`src/rtl/uart_load_ctrl.sv`:
```
// uart_load_ctrl: boot/program-load sequencer.
// Takes memory port B from the CPU while a program image arrives over UART.
// Received bytes are packed into little-endian 32-bit words, and each word is
// written with a one-cycle strobe at an incrementing byte address. The CPU is
// held in reset for the whole load.
//
// States: RUN -> WAIT_FIRST -> RECV -> DONE -> RUN.
// Port B ownership: the loader owns port B (UartOver=0) only in WAIT_FIRST
// and RECV. DONE returns port B to the CPU one cycle before CpuHold drops.
//
// Optional feature, macro LOAD_CHECKSUM_EN:
//   defined   - Checksum is the XOR of every word written in the current load.
//   undefined - Checksum is tied to zero and no accumulator register exists.
//
// RxValid/RxByte handshake: RxValid is a one-cycle strobe with no ready
// signal. A byte is consumed on every rising clk edge where RxValid=1 and the
// FSM is in WAIT_FIRST or RECV. In RUN and DONE the byte is dropped.
module uart_load_ctrl #(
    parameter logic [31:0] BASE_ADDR      = 32'h0000_0000,
    parameter int unsigned WORD_COUNT_MAX = 16384,
    parameter int unsigned TIMEOUT_CYCLES = 1000000
) (
    input  logic        clk,
    input  logic        reset,
    input  logic        LoadStart,
    input  logic        RxValid,
    input  logic [7:0]  RxByte,
    output logic [31:0] UartData,
    output logic [31:0] UartAddress,
    output logic        UartWrite,
    output logic        UartOver,
    output logic        CpuHold,
    output logic [15:0] WordCount,
    output logic        LoadError,
    output logic [31:0] Checksum
);

    localparam int TW = $clog2(TIMEOUT_CYCLES + 1);
    localparam logic [15:0]   MAX_W   = 16'(WORD_COUNT_MAX);
    localparam logic [TW-1:0] TO_LAST = TW'(TIMEOUT_CYCLES - 1);

    typedef enum logic [1:0] {
        S_RUN        = 2'd0,
        S_WAIT_FIRST = 2'd1,
        S_RECV       = 2'd2,
        S_DONE       = 2'd3
    } state_t;

    state_t        state_q;
    logic [31:0]   data_q;
    logic [31:0]   addr_q;
    logic          write_q;
    logic          over_q;
    logic          hold_q;
    logic [15:0]   count_q;
    logic          error_q;
    logic [23:0]   asm_q;      // bytes 0..2 of the word being assembled
    logic [1:0]    idx_q;      // next byte lane within the word
    logic [TW-1:0] timer_q;    // RECV cycles since the last accepted byte

    logic [31:0]   word_d;
    logic [31:0]   addr_d;
    logic [15:0]   count_d;
    logic          max_hit_d;
    logic          start_d;
    logic          word_done_d;

    // Next-word values and the events shared by the FSM and the checksum.
    always_comb begin
        word_d      = {RxByte, asm_q};
        addr_d      = BASE_ADDR + {14'd0, count_q, 2'b00};
        count_d     = (count_q == MAX_W) ? count_q : count_q + 16'd1;
        // The write cycle that brings WordCount to the limit ends the load;
        // anything arriving during it is ignored.
        max_hit_d   = write_q && (count_q == MAX_W);
        start_d     = (state_q == S_RUN) && LoadStart;
        word_done_d = (state_q == S_RECV) && !max_hit_d && RxValid && (idx_q == 2'd3);
    end

    // Load sequencer: state, byte assembly, word writes and registered outputs.
    always_ff @(posedge clk) begin
        if (!reset) begin
            state_q <= S_RUN;
            data_q  <= 32'h0;
            addr_q  <= BASE_ADDR;
            write_q <= 1'b0;
            over_q  <= 1'b1;
            hold_q  <= 1'b0;
            count_q <= 16'h0;
            error_q <= 1'b0;
            asm_q   <= 24'h0;
            idx_q   <= 2'd0;
            timer_q <= '0;
        end else begin
            write_q <= 1'b0;
            case (state_q)
                S_RUN: begin
                    over_q <= 1'b1;
                    hold_q <= 1'b0;
                    if (start_d) begin
                        state_q <= S_WAIT_FIRST;
                        over_q  <= 1'b0;
                        hold_q  <= 1'b1;
                        count_q <= 16'h0;
                        error_q <= 1'b0;
                        idx_q   <= 2'd0;
                        timer_q <= '0;
                    end
                end
                S_WAIT_FIRST: begin
                    // No timeout here: the host may take as long as it likes.
                    if (RxValid) begin
                        asm_q[7:0] <= RxByte;
                        idx_q      <= 2'd1;
                        timer_q    <= '0;
                        state_q    <= S_RECV;
                    end
                end
                S_RECV: begin
                    if (max_hit_d) begin
                        state_q <= S_DONE;
                        over_q  <= 1'b1;
                        idx_q   <= 2'd0;
                    end else if (RxValid) begin
                        timer_q <= '0;
                        idx_q   <= idx_q + 2'd1;
                        case (idx_q)
                            2'd0: asm_q[7:0]   <= RxByte;
                            2'd1: asm_q[15:8]  <= RxByte;
                            2'd2: asm_q[23:16] <= RxByte;
                            default: begin
                                data_q  <= word_d;
                                addr_q  <= addr_d;
                                write_q <= 1'b1;
                                count_q <= count_d;
                            end
                        endcase
                    end else if (timer_q == TO_LAST) begin
                        // Idle long enough: the image is complete. A partial
                        // word is dropped and flagged.
                        state_q <= S_DONE;
                        over_q  <= 1'b1;
                        if (idx_q != 2'd0) begin
                            error_q <= 1'b1;
                        end
                        idx_q <= 2'd0;
                    end else begin
                        timer_q <= timer_q + 1'b1;
                    end
                end
                default: begin
                    // DONE: CPU already owns port B; release it from reset now.
                    state_q <= S_RUN;
                    over_q  <= 1'b1;
                    hold_q  <= 1'b0;
                end
            endcase
        end
    end

`ifdef LOAD_CHECKSUM_EN
    logic [31:0] csum_q;

    // Running XOR of written words, restarted with each load.
    always_ff @(posedge clk) begin
        if (!reset) begin
            csum_q <= 32'h0;
        end else if (start_d) begin
            csum_q <= 32'h0;
        end else if (word_done_d) begin
            csum_q <= csum_q ^ word_d;
        end
    end

    assign Checksum = csum_q;
`else
    assign Checksum = 32'h0;
`endif

    assign UartData    = data_q;
    assign UartAddress = addr_q;
    assign UartWrite   = write_q;
    assign UartOver    = over_q;
    assign CpuHold     = hold_q;
    assign WordCount   = count_q;
    assign LoadError   = error_q;

endmodule

```
`config.mk`:
```
export PLATFORM = asap7
export DESIGN_NAME = uart_load_ctrl
export DESIGN_NICKNAME = d
export VERILOG_FILES = /design/src/rtl/uart_load_ctrl.sv
export SDC_FILE = /design/constraint.sdc
export NUM_CORES = 1
export LEC_CHECK = 0
export BUFFER_PORTS_ARGS = -buffer_cell BUFx2_ASAP7_75t_R
export CAP_MARGIN = 20
export CORE_ASPECT_RATIO = 0.8
export CORE_UTILIZATION = 51
export CORNER = BC
export CTS_CLUSTER_SIZE = 20
export DETAILED_ROUTE_END_ITERATION = 7
export PLACE_DENSITY_LB_ADDON = 0.25
export RECOVER_POWER = 25
export SYNTH_ARGS = -nofsm -noshare
export SYNTH_HDL_FRONTEND = slang
export SYNTH_SLANG_ARGS = --single-unit
```
`constraint.sdc`:
```
# times in ps, capacitances in fF
create_clock -name clk -period 240 [get_ports clk]
set_clock_uncertainty 5 [all_clocks]
set_input_delay 48 -clock clk [delete_from_list [all_inputs] [get_ports clk]]
set_output_delay 48 -clock clk [all_outputs]
set_load 1 [all_outputs]
```
* Yosys cells after proc, flatten, opt, wreduce, memory -nomap -nowiden *
Cells that the tools add are included.

operators by class
  $add $sub $neg = 3
  equality and inequality tests = 20
  mux-type cells = 43
  bitwise logic cells = 6
  reductions and logical operators = 21

operator list
  cell                                              count
  2-to-1 mux 20 bit                                 5
  2-to-1 mux 16 bit                                 5
  one-hot mux 20 bit (3 select lines)               1
  2-to-1 mux 8 bit                                  4
  one-hot mux 16 bit (2 select lines)               1
  adder 20 x 1 -> 20 bit (second input constant)    1
  == test 20 bit (second input constant)            1
  2-to-1 mux 2 bit                                  10
  AND reduction 4 bit                               5
  adder 16 x 1 -> 16 bit (second input constant)    1
  == test 16 x 15 -> 1 bit (second input constant)  1
  one-hot mux 8 bit (2 select lines)                1
  != test 2 bit (second input constant)             7
  one-hot mux 2 bit (3 select lines)                2
  AND reduction 6 bit                               2
  2-to-1 mux 1 bit                                  11
  AND reduction 5 bit                               2
  != test 2 x 1 -> 1 bit (second input constant)    3
  != test 3 bit (second input constant)             2
  NOT 1 bit                                         6
  nonzero test 2 bit                                3
  == test 2 x 1 -> 1 bit (second input constant)    2
  == test 2 bit (second input constant)             2
  logical NOT 2 bit                                 2
  other kinds (11)                                  13

storage, ports and cells
  bits in registers = 116
  input bits = 12
  output and inout port bits = 116

* Longest topological paths before layout *
Gate-level depths: netlist of run 1.

  word-level depth = 6
  depth in mapped cells = 9
  depth with buffers taken out = 6

* Worst setup path after synthesis of run 1 *
No wires, ideal clock.

  kind = reg2reg
  start point = register timer_q[0]
  end point = register timer_q[17]
  setup time = 15.0 ps
  arrival = 232.3 ps
  path slack = -12.3 ps
  stages on the path, launching flop included = 7
  buffers on the path = 0
  clock period less this slack = 252.3 ps
  cells stage by stage = DFFHQNx1 > OR4x2 > OR4x2 > OR3x1 > OR4x1 > XOR2x2 > AND2x2

on the way
  longest elaborated chain between the ends = 5
  elaborated cells between the ends (all ways) = 8

RTL lines
  item                                 RTL line  source
  from (decl)                          59        logic [TW-1:0] timer_q;
  from (signal assigned)               148       timer_q <= timer_q + 1'b1;
  adder 20 x 1 -> 20 bit               148
  2-to-1 mux 20 bit                    138       end else if (timer_q == TO_LAST) begin
  2-to-1 mux 20 bit                    124       end else if (RxValid) begin
  2-to-1 mux 20 bit                    120       if (max_hit_d) begin
  one-hot mux 20 bit (3 select lines)  96        case (state_q)

Several ways; a longest one is shown, not always the timed one. The select of a mux whose other input is x is not followed.
A chain may end at the register's enable or synchronous reset.

* Final worst setup path of run 1 *
  start point = register count_q[8] (netlist: WordCount[8])
  end point = register data_q[29] (netlist: UartData[29])

on the way
  longest elaborated chain between the ends = 4

RTL lines
  item                                  RTL line  source
  from (decl)                           55        logic [15:0] count_q;
  from (signal assigned)                135       count_q <= count_d;
  == test 16 x 15 -> 1 bit              75        max_hit_d = write_q && (count_q == MAX_W);
  logical AND 1 bit                     75
  NOT 1 bit (no source line)            -
  AND reduction 4 bit (no source line)  -
  to (signal assigned)                  132       data_q <= word_d;
  to (decl)                             50        logic [31:0] data_q;

Every way passes these cells.

==> insert_results.sql, run 1 <==
INSERT INTO impl_metrics (metric_group, metric, value, unit) VALUES
('run_status', 'status', 'completed', ''),
('synth', 'syn-mean-instance-area', '0.124', 'um^2'),
('clock_tree', 'cts_tree', 'done', ''),
('place', 'dpl_cell_area', '88.6', 'um^2'),
('floorplan', 'fp.coreArea', '156', 'um^2'),
('floorplan', 'die-area', '214', 'um^2'),
('cells_and_area', 'net_count_reported_at_finish', '767', ''),
('clock_tree', 'cts_inserted_buffers', '17', ''),
('global_route', 'pin_count_of_the_biggest_net_entering_global_routing', '67', ''),
('timing', 'finalHoldViolCount', '0', ''),
('floorplan', 'dieWidth', '16.1', 'um'),
('power', 'max-vdd-ir-drop', '8670', 'uV'),
('synth', 'synth.yosys.warnings', '1', ''),
('clock_tree', 'cts-root-buf', 'BUFx4', ''),
('critical_path', 'ff2ff_path_depth', '7', ''),
('min_path', 'min-delay-path-class', 'primary input to register', ''),
('timing', 'grt_setup_unrepaired', 'no', ''),
('timing', 'setup_violations', '0', ''),
('timing', 'min_period_over_period', '98.3', '%'),
('power', 'power_per_cell_area', '21000', 'nW/um^2'),
('global_route', 'global_route.usage.total', '9.23', '%'),
('synth', 'postSynthCellCount', '657', ''),
('detailed_routing', 'first_iter_violations', '186', ''),
('detailed_routing', 'post_detailed_route_wirelength_per_cell', '1.93', 'um'),
('place', 'place.port_buffers', '79', ''),
('place', 'globalplace.congestion', '0.554', ''),
('cells_and_area', 'area_growth_syn_to_layout', '17.2', '%'),
('global_route', 'via_count_of_the_first_global_routing_pass', '5411', ''),
('timing', 'clock.fmax', '4240', 'MHz'),
('critical_path', 'type_of_element_capturing_the_critical_path', 'register', ''),
('synth', 'ys_types', '35', ''),
('floorplan', 'core.rowCount', '41', ''),
('timing', 'finalWorstPathRequiredPeriod', '236', 'ps'),
('synth', 'flop_and_latch_count_out_of_synthesis', '116', ''),
('clock_tree', 'h-tree-depth', '4', ''),
('cells_and_area', 'post_layout_instance_area', '95.3', 'um^2'),
('clock_tree', 'postCtsSetupRepairBufs', '0', ''),
('cells_and_area', 'regArea', '33.8', 'um^2'),
('floorplan', 'ioPinCount', '128', ''),
('power', 'power.leakage', '67.0', 'nW'),
('clock_tree', 'clock_sink_count', '116', ''),
('detailed_routing', 'm3_layer_wire_length_in_the_routed_design', '751', 'um'),
('min_path', 'holdPathStages', '2', ''),
('detailed_routing', 'drt_drc_violations_left', '0', ''),
('critical_path', 'path_class', 'register to register', ''),
('cells_and_area', 'final_cell_mix', 'DFFHQNx1 (116), INVx1 (111), OA211x2 (84)', ''),
('floorplan', 'floorplan.die.height', '13.3', 'um'),
('cells_and_area', 'multiInputGateArea', '35.8', 'um^2'),
('timing', 'postLayoutSetupSlackWorst', '4.18', 'ps'),
('timing', 'relSlewSlack', '69.0', '%'),
('clock_tree', 'cts-resized-gates', '0', ''),
('timing', 'slew_viol_final', '0', ''),
('place', 'placedCellCount', '817', ''),
('cells_and_area', 'layout_commonest_cell', 'DFFHQNx1', ''),
('cells_and_area', 'drive_gt1_share', '37.8', '%'),
('synth', 'synthDominantCellAreaShare', '41.6', '%'),
('cells_and_area', 'layout.cells.non_filler', '850', ''),
('detailed_routing', 'wirelength', '1640', 'um'),
('place', 'detailed_place_hpwl', '1180', 'um'),
('synth', 'seq_area_frac_synth', '41.6', '%'),
('critical_path', 'critical_path.max_fanout', '48', ''),
('floorplan', 'initial_utilization', '52.2', '%'),
('detailed_routing', 'highest_metal_layer_used_by_the_detailed_router', 'M5', ''),
('detailed_routing', 'routed-wl-m4', '161', 'um'),
('clock_tree', 'cts.clk_slew.worst_paths', '12', 'ps'),
('clock_tree', 'holdBufCountCts', '0', ''),
('cells_and_area', 'insertedDiodeCount', '0', ''),
('critical_path', 'critical_path_required', '289', 'ps'),
('power', 'post-layout-total-power', '2.00', 'mW'),
('synth', 'netlist_top_cells_area', 'DFFHQNx1 (42%), OA211x2 (12%), BUFx2 (6.9%)', ''),
('detailed_routing', 'drtPass1Iterations', '4', '');
-- final cells by class --
| type | count | area share [%] |
|---|---|---|
| multi-input cells | 340 | 37.5 |
| flip-flops and latches | 116 | 35.5 |
| inverters | 111 | 5.09 |
| repair buffers | 121 | 10.2 |
| well taps | 82 | 2.51 |
| clock buffers | 27 | 6.55 |
| clock inverters | 5 | 0.459 |
| tie cells | 48 | 2.20 |
-- synth_stat cells (all sizes together) --
cell / number
BUF: 90
NOR3: 2
TIELO: 1
OA211: 84
NAND3: 3
XNOR2: 6
OR3: 20
AND3: 22
DFFHQN: 116
OR2: 9
AO21: 63
AND5: 4
AOI21: 6
INV: 111
OR4: 21
AO31: 1
AND4: 10
OA22: 1
OR5: 4
NOR2: 5
OA21: 10
XOR2: 2
AO32: 1
AND2: 12
NAND2: 27
OAI22: 1
OAI21: 25
-- report_power, final --
group	switching, mW	total (mW)	internal (mW)	leakage, nW
combinational	0.0873	0.148	0.0611	41.6
sequential	0.00707	0.756	0.749	19.1
clock	0.339	1.09	0.755	6.40
-- layer usage --
metal | vias to the layer above | GRT usage (%)
M1 | 2342 | -
M2 | 3212 | 21.8
M3 | 374 | 16.8
M4 | 96 | 3.55
M5 | 0 | 3.38
M6 | 0 | 0
M7 | - | 0
-- logic make-up after synthesis --
| family | Yosys count | share of synthesized area (%) |
|---|---|---|
| buf+inv | 201 | 14.5 |
| compound gates | 192 | 25.3 |
| other cells | 1 | 0.0538 |
| xor+xnor | 8 | 1.58 |
| simple gates | 139 | 17.0 |
| flops | 116 | 41.6 |
-- critical path: stages (launching register included) --
cell and delay, ps:
DFFHQNx1 40, BUFx3 19, AND4x1 26, NAND3x1 16
OA211x2 39, NAND2x1 16, BUFx6f 29, OA211x2 27
-- sequential cells by signal (all words and copies together) (netlist names), 2 cells and up --
signal / count
WordCount: 16
UartAddress: 16
state_q: 2
timer_q: 20
idx_q: 2
asm_q: 24
UartData: 32
-- path summary, 6_finish.rpt --
kind | slack, ps | startpoint | to
worst min register to register | 41 | WordCount[13] | WordCount[13]
worst min-delay path | 3 | RxByte[6] | UartData[30]
worst max register to register | 4 | WordCount[8] | UartData[29]
worst max-delay path | 4 | WordCount[8] | UartData[29]
-- per-stage QoR --
| stage | util [%] | setup TNS [ps] | hold slack, ps |
|---|---|---|---|
| after floorplan | - | -11.9 | 36.4 |
| after global placement | 56.8 | 0 | 40.1 |
| after detailed placement | 56.8 | 0 | 40.4 |
| after CTS | 61.0 | 0 | 4.52 |
| after global routing | 61.1 | 0 | 0.717 |
| final | 61.1 | 0 | 3.41 |
Power figures use the tool's default switching activity.
==> run 2, diff against run 1 <==
--- a/config.mk
+++ b/config.mk
@@ -12,7 +12,7 @@
 export CORNER = BC
 export CTS_CLUSTER_SIZE = 20
 export DETAILED_ROUTE_END_ITERATION = 7
-export PLACE_DENSITY_LB_ADDON = 0.25
+export PLACE_DENSITY = 0.79
 export RECOVER_POWER = 25
 export SYNTH_ARGS = -nofsm -noshare
 export SYNTH_HDL_FRONTEND = slang
==> run 2 against run 1 <==
Sequential share of layout area is 0.24 points higher. Utilization is 0.36 points lower. Critical endpoint is now UartData[20]. First-iteration DRC count is 21% lower. Largest cell class unchanged. Cell count is 0.12% lower. Largest power group unchanged.
==> insert_results.sql, run 2 (synthesized netlist as in run 1, its figures left out) <==
INSERT INTO impl_metrics (metric_group, metric, value, unit) VALUES
('detailed_routing', 'vias', '6044', ''),
('power', 'net-switching-power', '0.405', 'mW'),
('critical_path', 'wp_data_arrival', '290', 'ps'),
('power', 'combPwrFrac', '7.7', '%'),
('global_route', 'first_pass_grt_wire_length', '2660', 'um'),
('floorplan', 'fp.coreArea', '156', 'um^2'),
('timing', 'fin_worst_hold_slack', '5.68', 'ps'),
('floorplan', 'ioPinCount', '128', ''),
('timing', 'min_period_over_period', '99.2', '%'),
('power', 'power.leakage', '67.0', 'nW'),
('power', 'max-vdd-ir-drop', '7270', 'uV'),
('floorplan', 'dieWidth', '16.1', 'um'),
('timing', 'finalHoldViolCount', '0', ''),
('timing', 'finalWorstPathRequiredPeriod', '238', 'ps'),
('place', 'globalplace.congestion', '0.566', ''),
('clock_tree', 'worst_skew_pair.late_latency', '63', 'ps'),
('detailed_routing', 'viasPerCell', '7.12', ''),
('floorplan', 'floorplan.die.height', '13.3', 'um'),
('cells_and_area', 'area_growth_syn_to_layout', '16.5', '%'),
('cells_and_area', 'post_layout_instance_area', '94.8', 'um^2'),
('global_route', 'via_count_of_the_first_global_routing_pass', '5553', ''),
('clock_tree', 'holdBufCountCts', '0', ''),
('cells_and_area', 'multiInputGateArea', '35.7', 'um^2'),
('floorplan', 'initial_utilization', '52.2', '%'),
('detailed_routing', 'm3_layer_wire_length_in_the_routed_design', '767', 'um'),
('power', 'intPower', '1.47', 'mW'),
('cells_and_area', 'final_cell_mix', 'DFFHQNx1 (114), INVx1 (111), OA211x2 (84)', ''),
('cells_and_area', 'insertedDiodeCount', '0', ''),
('flow_run', 'max_cap_violations', '0', ''),
('clock_tree', 'cts-resized-gates', '0', ''),
('critical_path', 'reg2reg_setup_slack', '2', 'ps'),
('critical_path', 'critical_path_required', '292', 'ps'),
('timing', 'worst-slew-pin-transition', '98.4', 'ps'),
('global_route', 'pin_count_of_the_biggest_net_entering_global_routing', '57', ''),
('critical_path', 'critical_path.max_fanout', '29', ''),
('timing', 'finalSetupTns', '0', 'ps'),
('floorplan', 'die-area', '214', 'um^2'),
('floorplan', 'core.rowCount', '41', ''),
('cells_and_area', 'net_count_reported_at_finish', '766', ''),
('place', 'detailed_place_hpwl', '1210', 'um'),
('timing', 'postLayoutSetupSlackWorst', '1.95', 'ps'),
('critical_path', 'timing.rr.end', 'UartData[20]', ''),
('cells_and_area', 'layout_commonest_cell', 'DFFHQNx1', ''),
('detailed_routing', 'wirelength_m2', '624', 'um'),
('cells_and_area', 'fin_util', '60.8', '%'),
('clock_tree', 'clk_path_buf_depth', '2', ''),
('detailed_routing', 'drtPass1Iterations', '4', ''),
('min_path', 'hold_start', 'reset', ''),
('global_route', 'global_route.usage.total', '9.41', '%'),
('detailed_routing', 'drt_drc_violations_left', '0', ''),
('global_route', 'grt_overflow', '0', ''),
('min_path', 'min-delay-path-class', 'primary input to register', ''),
('detailed_routing', 'routed-wl-m4', '216', 'um'),
('clock_tree', 'clock_sink_count', '116', ''),
('detailed_routing', 'first_iter_violations', '147', ''),
('detailed_routing', 'post_detailed_route_wirelength_per_cell', '1.97', 'um'),
('cells_and_area', 'layout.cells.non_filler', '849', ''),
('critical_path', 'type_of_element_capturing_the_critical_path', 'register', ''),
('timing', 'grt_setup_unrepaired', 'yes', ''),
('power', 'power_per_cell_area', '19800', 'nW/um^2'),
('min_path', 'holdPathStages', '2', ''),
('power', 'post-layout-total-power', '1.88', 'mW'),
('timing', 'slew_viol_final', '0', ''),
('detailed_routing', 'ant_nets', '0', ''),
('cells_and_area', 'drive_gt1_share', '38.1', '%'),
('clock_tree', 'cts-root-buf', 'BUFx4', ''),
('clock_tree', 'h-tree-depth', '4', ''),
('min_path', 'min_to', 'UartOver', ''),
('place', 'preCtsSetupSlack', '1.97', 'ps'),
('timing', 'relSlewSlack', '69.2', '%'),
('clock_tree', 'postCtsSetupRepairBufs', '0', ''),
('clock_tree', 'cts.clk_slew.worst_paths', '11', 'ps'),
('place', 'placedCellCount', '816', ''),
('critical_path', 'path_class', 'register to register', ''),
('power', 'p_sw_share', '21.6', '%'),
('place', 'place.port_buffers', '79', ''),
('critical_path', 'ff2ff_path_depth', '7', ''),
('run_status', 'status', 'completed', ''),
('critical_path', 'r2r-start', 'WordCount[5]', ''),
('cells_and_area', 'regArea', '33.9', 'um^2'),
('timing', 'clock.fmax', '4200', 'MHz'),
('detailed_routing', 'wirelength', '1670', 'um'),
('cells_and_area', 'largest_register_ff_count', '32', ''),
('clock_tree', 'cts_inserted_buffers', '17', ''),
('power', 'clock_power_share', '51.9', '%'),
('critical_path', 'timing.critical_path.from_type', 'register', ''),
('clock_tree', 'cts_tree', 'done', ''),
('cells_and_area', 'number_of_inserted_filler_cells_in_the_final_layout', '790', ''),
('timing', 'setup_violations', '0', ''),
('place', 'dpl_cell_area', '88.6', 'um^2'),
('power', 'power.share.sequential', '40.4', '%');
[run 2: metal layers]
layer,share of wire (%),global-route usage (%),up-vias
M4,13,4.09,80
M1,-,-,2338
M7,0,0,-
M3,46,17.2,444
M2,37,22.4,3182
M5,3.7,2.65,0
M6,0,0,0
[run 2: final cells by class]
cell class	instances	share of cell area, %
tie cells	48	2.22
flip-flops and latches	116	35.7
multi-input cells	339	37.6
repair buffers	121	10.5
clock inverters	3	0.261
well taps	82	2.52
inverters	111	5.12
clock buffers	29	6.01
[run 2: worst max path at each step]
stage	endpoint	slack, ps	from	depth (start not counted)
6_report	UartData[20]	2	WordCount[5]	7
5_1_grt	UartData[19]	-3	WordCount[1]	7
4_1_cts	WordCount[13]	2	state_q[1]	6
3_5_place_dp	WordCount[13]	2	state_q[1]	6
3_3_place_gp	WordCount[13]	4	RxValid	7
2_1_floorplan	timer_q[17]	-7	timer_q[0]	6
[run 2: power groups by stage]
stage	Clock, mW	Combinational, mW	Sequential (mW)
2_1_floorplan	0	0.138	0.776
3_3_place_gp	0	0.140	0.779
3_5_place_dp	0	0.142	0.780
4_1_cts	0.979	0.142	0.759
5_1_grt	1.01	0.150	0.759
6_report	0.975	0.144	0.759
[run 2: worst max-delay path, stage by stage (launching register included)]
cell      delay, ps
DFFHQNx1         45
BUFx6f           17
AND4x1           23
NAND3x1          16
OA211x2          40
BUFx6f           24
AO21x1           22
OA211x2          25
==> run 3, diff against run 2 <==
--- a/config.mk
+++ b/config.mk
@@ -5,14 +5,15 @@
 export SDC_FILE = /design/constraint.sdc
 export NUM_CORES = 1
 export LEC_CHECK = 0
+export ABC_CLOCK_PERIOD_IN_PS = 230
 export BUFFER_PORTS_ARGS = -buffer_cell BUFx2_ASAP7_75t_R
 export CAP_MARGIN = 20
 export CORE_ASPECT_RATIO = 0.8
-export CORE_UTILIZATION = 51
+export CORE_UTILIZATION = 56
 export CORNER = BC
 export CTS_CLUSTER_SIZE = 20
 export DETAILED_ROUTE_END_ITERATION = 7
-export PLACE_DENSITY = 0.79
+export PLACE_DENSITY = 0.82
 export RECOVER_POWER = 25
 export SYNTH_ARGS = -nofsm -noshare
 export SYNTH_HDL_FRONTEND = slang
==> constraint.sdc (replaced) <==
# times in ps, capacitances in fF
create_clock -name clk -period 230 [get_ports clk]
set_clock_uncertainty 5 [all_clocks]
set_input_delay 46 -clock clk [delete_from_list [all_inputs] [get_ports clk]]
set_output_delay 46 -clock clk [all_outputs]
set_load 1 [all_outputs]
==> run 3 against run 2 <==
The run now ends with setup timing unresolved. Critical path depth grew 2. Maximum frequency grew 2.8%. First-iteration DRC count shrank 9.5%. Worst setup slack lost 3.5 ps. Highest routed layer unchanged. Total power grew 2.2%. Non-clock buffer count grew 34. Cell area grew 3.1%. Sequential share of layout area shrank 1.1 points. Register-to-register slack lost 4 ps. Die area shrank 7.7%. Cell count grew 3.5%.
==> insert_results.sql, run 3 (synthesized netlist as in run 1, its figures left out) <==
INSERT INTO impl_metrics (metric_group, metric, value, unit) VALUES
('run_status', 'status', 'complete, but fails checks', ''),
('run_status', 'violations', 'setup timing', ''),
('cells_and_area', 'layout_commonest_cell', 'DFFHQNx1', ''),
('clock_tree', 'cts_inserted_buffers', '17', ''),
('floorplan', 'die-area', '198', 'um^2'),
('global_route', 'first_pass_grt_wire_length', '2780', 'um'),
('critical_path', 'path_class', 'register to register', ''),
('timing', 'slew_viol_final', '0', ''),
('global_route', 'globalRoute.busiestLayer', 'M2', ''),
('power', 'p_sw_share', '22.4', '%'),
('place', 'globalplace.congestion', '0.595', ''),
('cells_and_area', 'largest_register_ff_count', '32', ''),
('detailed_routing', 'post_detailed_route_wirelength_per_cell', '2.03', 'um'),
('timing', 'min_period_over_period', '101', '%'),
('clock_tree', 'cts-root-buf', 'BUFx4', ''),
('critical_path', 'path_buf_inv', '3', ''),
('power', 'net-switching-power', '0.430', 'mW'),
('critical_path', 'r2r-start', 'WordCount[9]', ''),
('clock_tree', 'worst_skew_pair.late_latency', '63', 'ps'),
('cells_and_area', 'final_cell_mix', 'DFFHQNx1 (114), INVx1 (110), OA211x2 (84)', ''),
('global_route', 'pin_count_of_the_biggest_net_entering_global_routing', '59', ''),
('timing', 'finalSetupTns', '-1.59', 'ps'),
('critical_path', 'reg2reg_setup_slack', '-2', 'ps'),
('critical_path', 'type_of_element_capturing_the_critical_path', 'register', ''),
('detailed_routing', 'viasPerCell', '7.26', ''),
('global_route', 'grt_overflow', '0', ''),
('critical_path', 'path_cells', 'BUFx3, AND4x1, NAND3x1, BUFx6f, OAI22x1, OR5x1, BUFx6f, OR4x1, AOI21x1', ''),
('clock_tree', 'clk_path_buf_depth', '2', ''),
('power', 'intPower', '1.49', 'mW'),
('min_path', 'hold_start', 'RxByte[7]', ''),
('power', 'power_per_cell_area', '19600', 'nW/um^2'),
('cells_and_area', 'area_growth_syn_to_layout', '20.1', '%'),
('timing', 'finalWorstPathRequiredPeriod', '232', 'ps'),
('critical_path', 'wp_data_arrival', '279', 'ps'),
('place', 'detailed_place_hpwl', '1250', 'um'),
('timing', 'grt_setup_unrepaired', 'yes', ''),
('cells_and_area', 'net_count_reported_at_finish', '800', ''),
('global_route', 'grt_use_m4', '5.01', '%'),
('critical_path', 'max_stage_delay', '39', 'ps'),
('clock_tree', 'clock_sink_count', '116', ''),
('flow_run', 'max_cap_violations', '0', ''),
('global_route', 'global_route.usage.total', '10.7', '%'),
('power', 'power.leakage', '71.9', 'nW'),
('cells_and_area', 'layout.cells.non_filler', '879', ''),
('critical_path', 'cp-endpoint', 'WordCount[13]', ''),
('floorplan', 'floorplan.die.height', '12.8', 'um'),
('floorplan', 'initial_utilization', '57.5', '%'),
('cells_and_area', 'insertedDiodeCount', '0', ''),
('min_path', 'min-delay-path-class', 'primary input to register', ''),
('critical_path', 'crit_cells', '9', ''),
('power', 'clock_power_share', '50.4', '%'),
('detailed_routing', 'first_iter_violations', '133', ''),
('critical_path', 'critPathTopFamily', 'simple AND/OR/NAND/NOR gates', ''),
('timing', 'postLayoutSetupSlackWorst', '-1.59', 'ps'),
('floorplan', 'dieWidth', '15.5', 'um'),
('cells_and_area', 'drive_gt1_share', '40.9', '%'),
('detailed_routing', 'ant_nets', '0', ''),
('critical_path', 'timing.rr.end', 'WordCount[13]', ''),
('power', 'combPwrFrac', '8.5', '%'),
('clock_tree', 'cts.clk_slew.worst_paths', '11', 'ps'),
('critical_path', 'ff2ff_path_depth', '9', ''),
('global_route', 'grt_util_m3', '20.4', '%'),
('place', 'place.port_buffers', '79', ''),
('clock_tree', 'cts_tree', 'done', ''),
('timing', 'finalHoldViolCount', '0', ''),
('clock_tree', 'h-tree-depth', '4', ''),
('timing', 'clock.fmax', '4320', 'MHz'),
('global_route', 'via_count_of_the_first_global_routing_pass', '5735', ''),
('cells_and_area', 'fin_util', '69.0', '%'),
('timing', 'relSlewSlack', '67.2', '%'),
('critical_path', 'cp_slowest_cell', 'DFFHQNx1', ''),
('detailed_routing', 'wirelength', '1790', 'um'),
('timing', 'worst-slew-pin-transition', '105', 'ps'),
('detailed_routing', 'drtPass1Iterations', '4', ''),
('global_route', 'global_routing_usage_on_m2', '24.2', '%'),
('critical_path', 'critical_path_required', '277', 'ps'),
('power', 'max-vdd-ir-drop', '6110', 'uV'),
('critical_path', 'startpoint', 'WordCount[9]', ''),
('power', 'power.share.sequential', '41.2', '%'),
('floorplan', 'core.rowCount', '39', ''),
('detailed_routing', 'drt_drc_violations_left', '0', ''),
('critical_path', 'timing.critical_path.from_type', 'register', ''),
('detailed_routing', 'vias', '6384', ''),
('critical_path', 'cpMostUsedCell', 'BUFx6f', ''),
('place', 'placedCellCount', '832', ''),
('critical_path', 'critical_path.max_fanout', '9', ''),
('floorplan', 'ioPinCount', '128', ''),
('floorplan', 'fp.coreArea', '142', 'um^2'),
('timing', 'setup_violations', '1', '');
## run 3: timing repair
item	in CTS	in global routing
gates resized for setup	0	12
setup buffers	0	10
setup endpoints to repair	0	72
hold endpoints to repair	0	0
hold buffers	0	0
## run 3: through the flow
stage          total power [mW]  hold WS (ps)  cell area [um^2]  setup WS (ps)
6_report                   1.92          2.59              97.7          -1.59
5_1_grt                    1.96        0.0240              97.7          -5.31
4_1_cts                    1.91          2.27              95.8           2.31
3_5_place_dp              0.967          40.6              90.3          -1.50
3_3_place_gp              0.965          39.8              90.3         -0.490
2_1_floorplan             0.955          36.4              83.5          -17.3
## run 3: how the worst min path moves through the flow
stage	endpoint	slack [ps]	depth (start not counted)
global route	asm_q[23]	0.02	2
detailed placement	timer_q[9]	41	1
global placement	timer_q[9]	40	1
floorplan	WordCount[13]	36	1
finish	asm_q[23]	3	2
CTS	timer_q[9]	2	3
## run 3: metal layers
metal | vias up | wire (um)
M1 | 2406 | -
M2 | 3348 | 655
M3 | 532 | 830
M4 | 98 | 237
M5 | 0 | 60
M6 | 0 | 0
M7 | - | 0
## run 3: power by group through the flow
stage / combinational [mW] / sequential (mW) / clock (mW)
final: 0.162 / 0.790 / 0.966
after detailed placement: 0.155 / 0.812 / 0
after CTS: 0.156 / 0.790 / 0.967
after global routing: 0.170 / 0.790 / 0.997
after floorplan: 0.145 / 0.810 / 0
after global placement: 0.153 / 0.812 / 0
## run 3: worst reg2reg max path: stages (launching register included)
cell and delay, ps:
DFFHQNx1 39, BUFx3 19, AND4x1 16, NAND3x1 21, BUFx6f 17, OAI22x1 9
OR5x1 36, BUFx6f 18, OR4x1 29, AOI21x1 10
## run 3: layout make-up
class,count,area (um^2)
Clock buffer,27,5.23
Clock inverter,5,0.365
Fill cell,638,43.9
Inverter,111,4.87
Multi-Input combinational cell,339,35.7
Sequential cell,116,33.9
Tap cell,78,2.27
Tie cell,48,2.10
Timing Repair Buffer,155,13.3
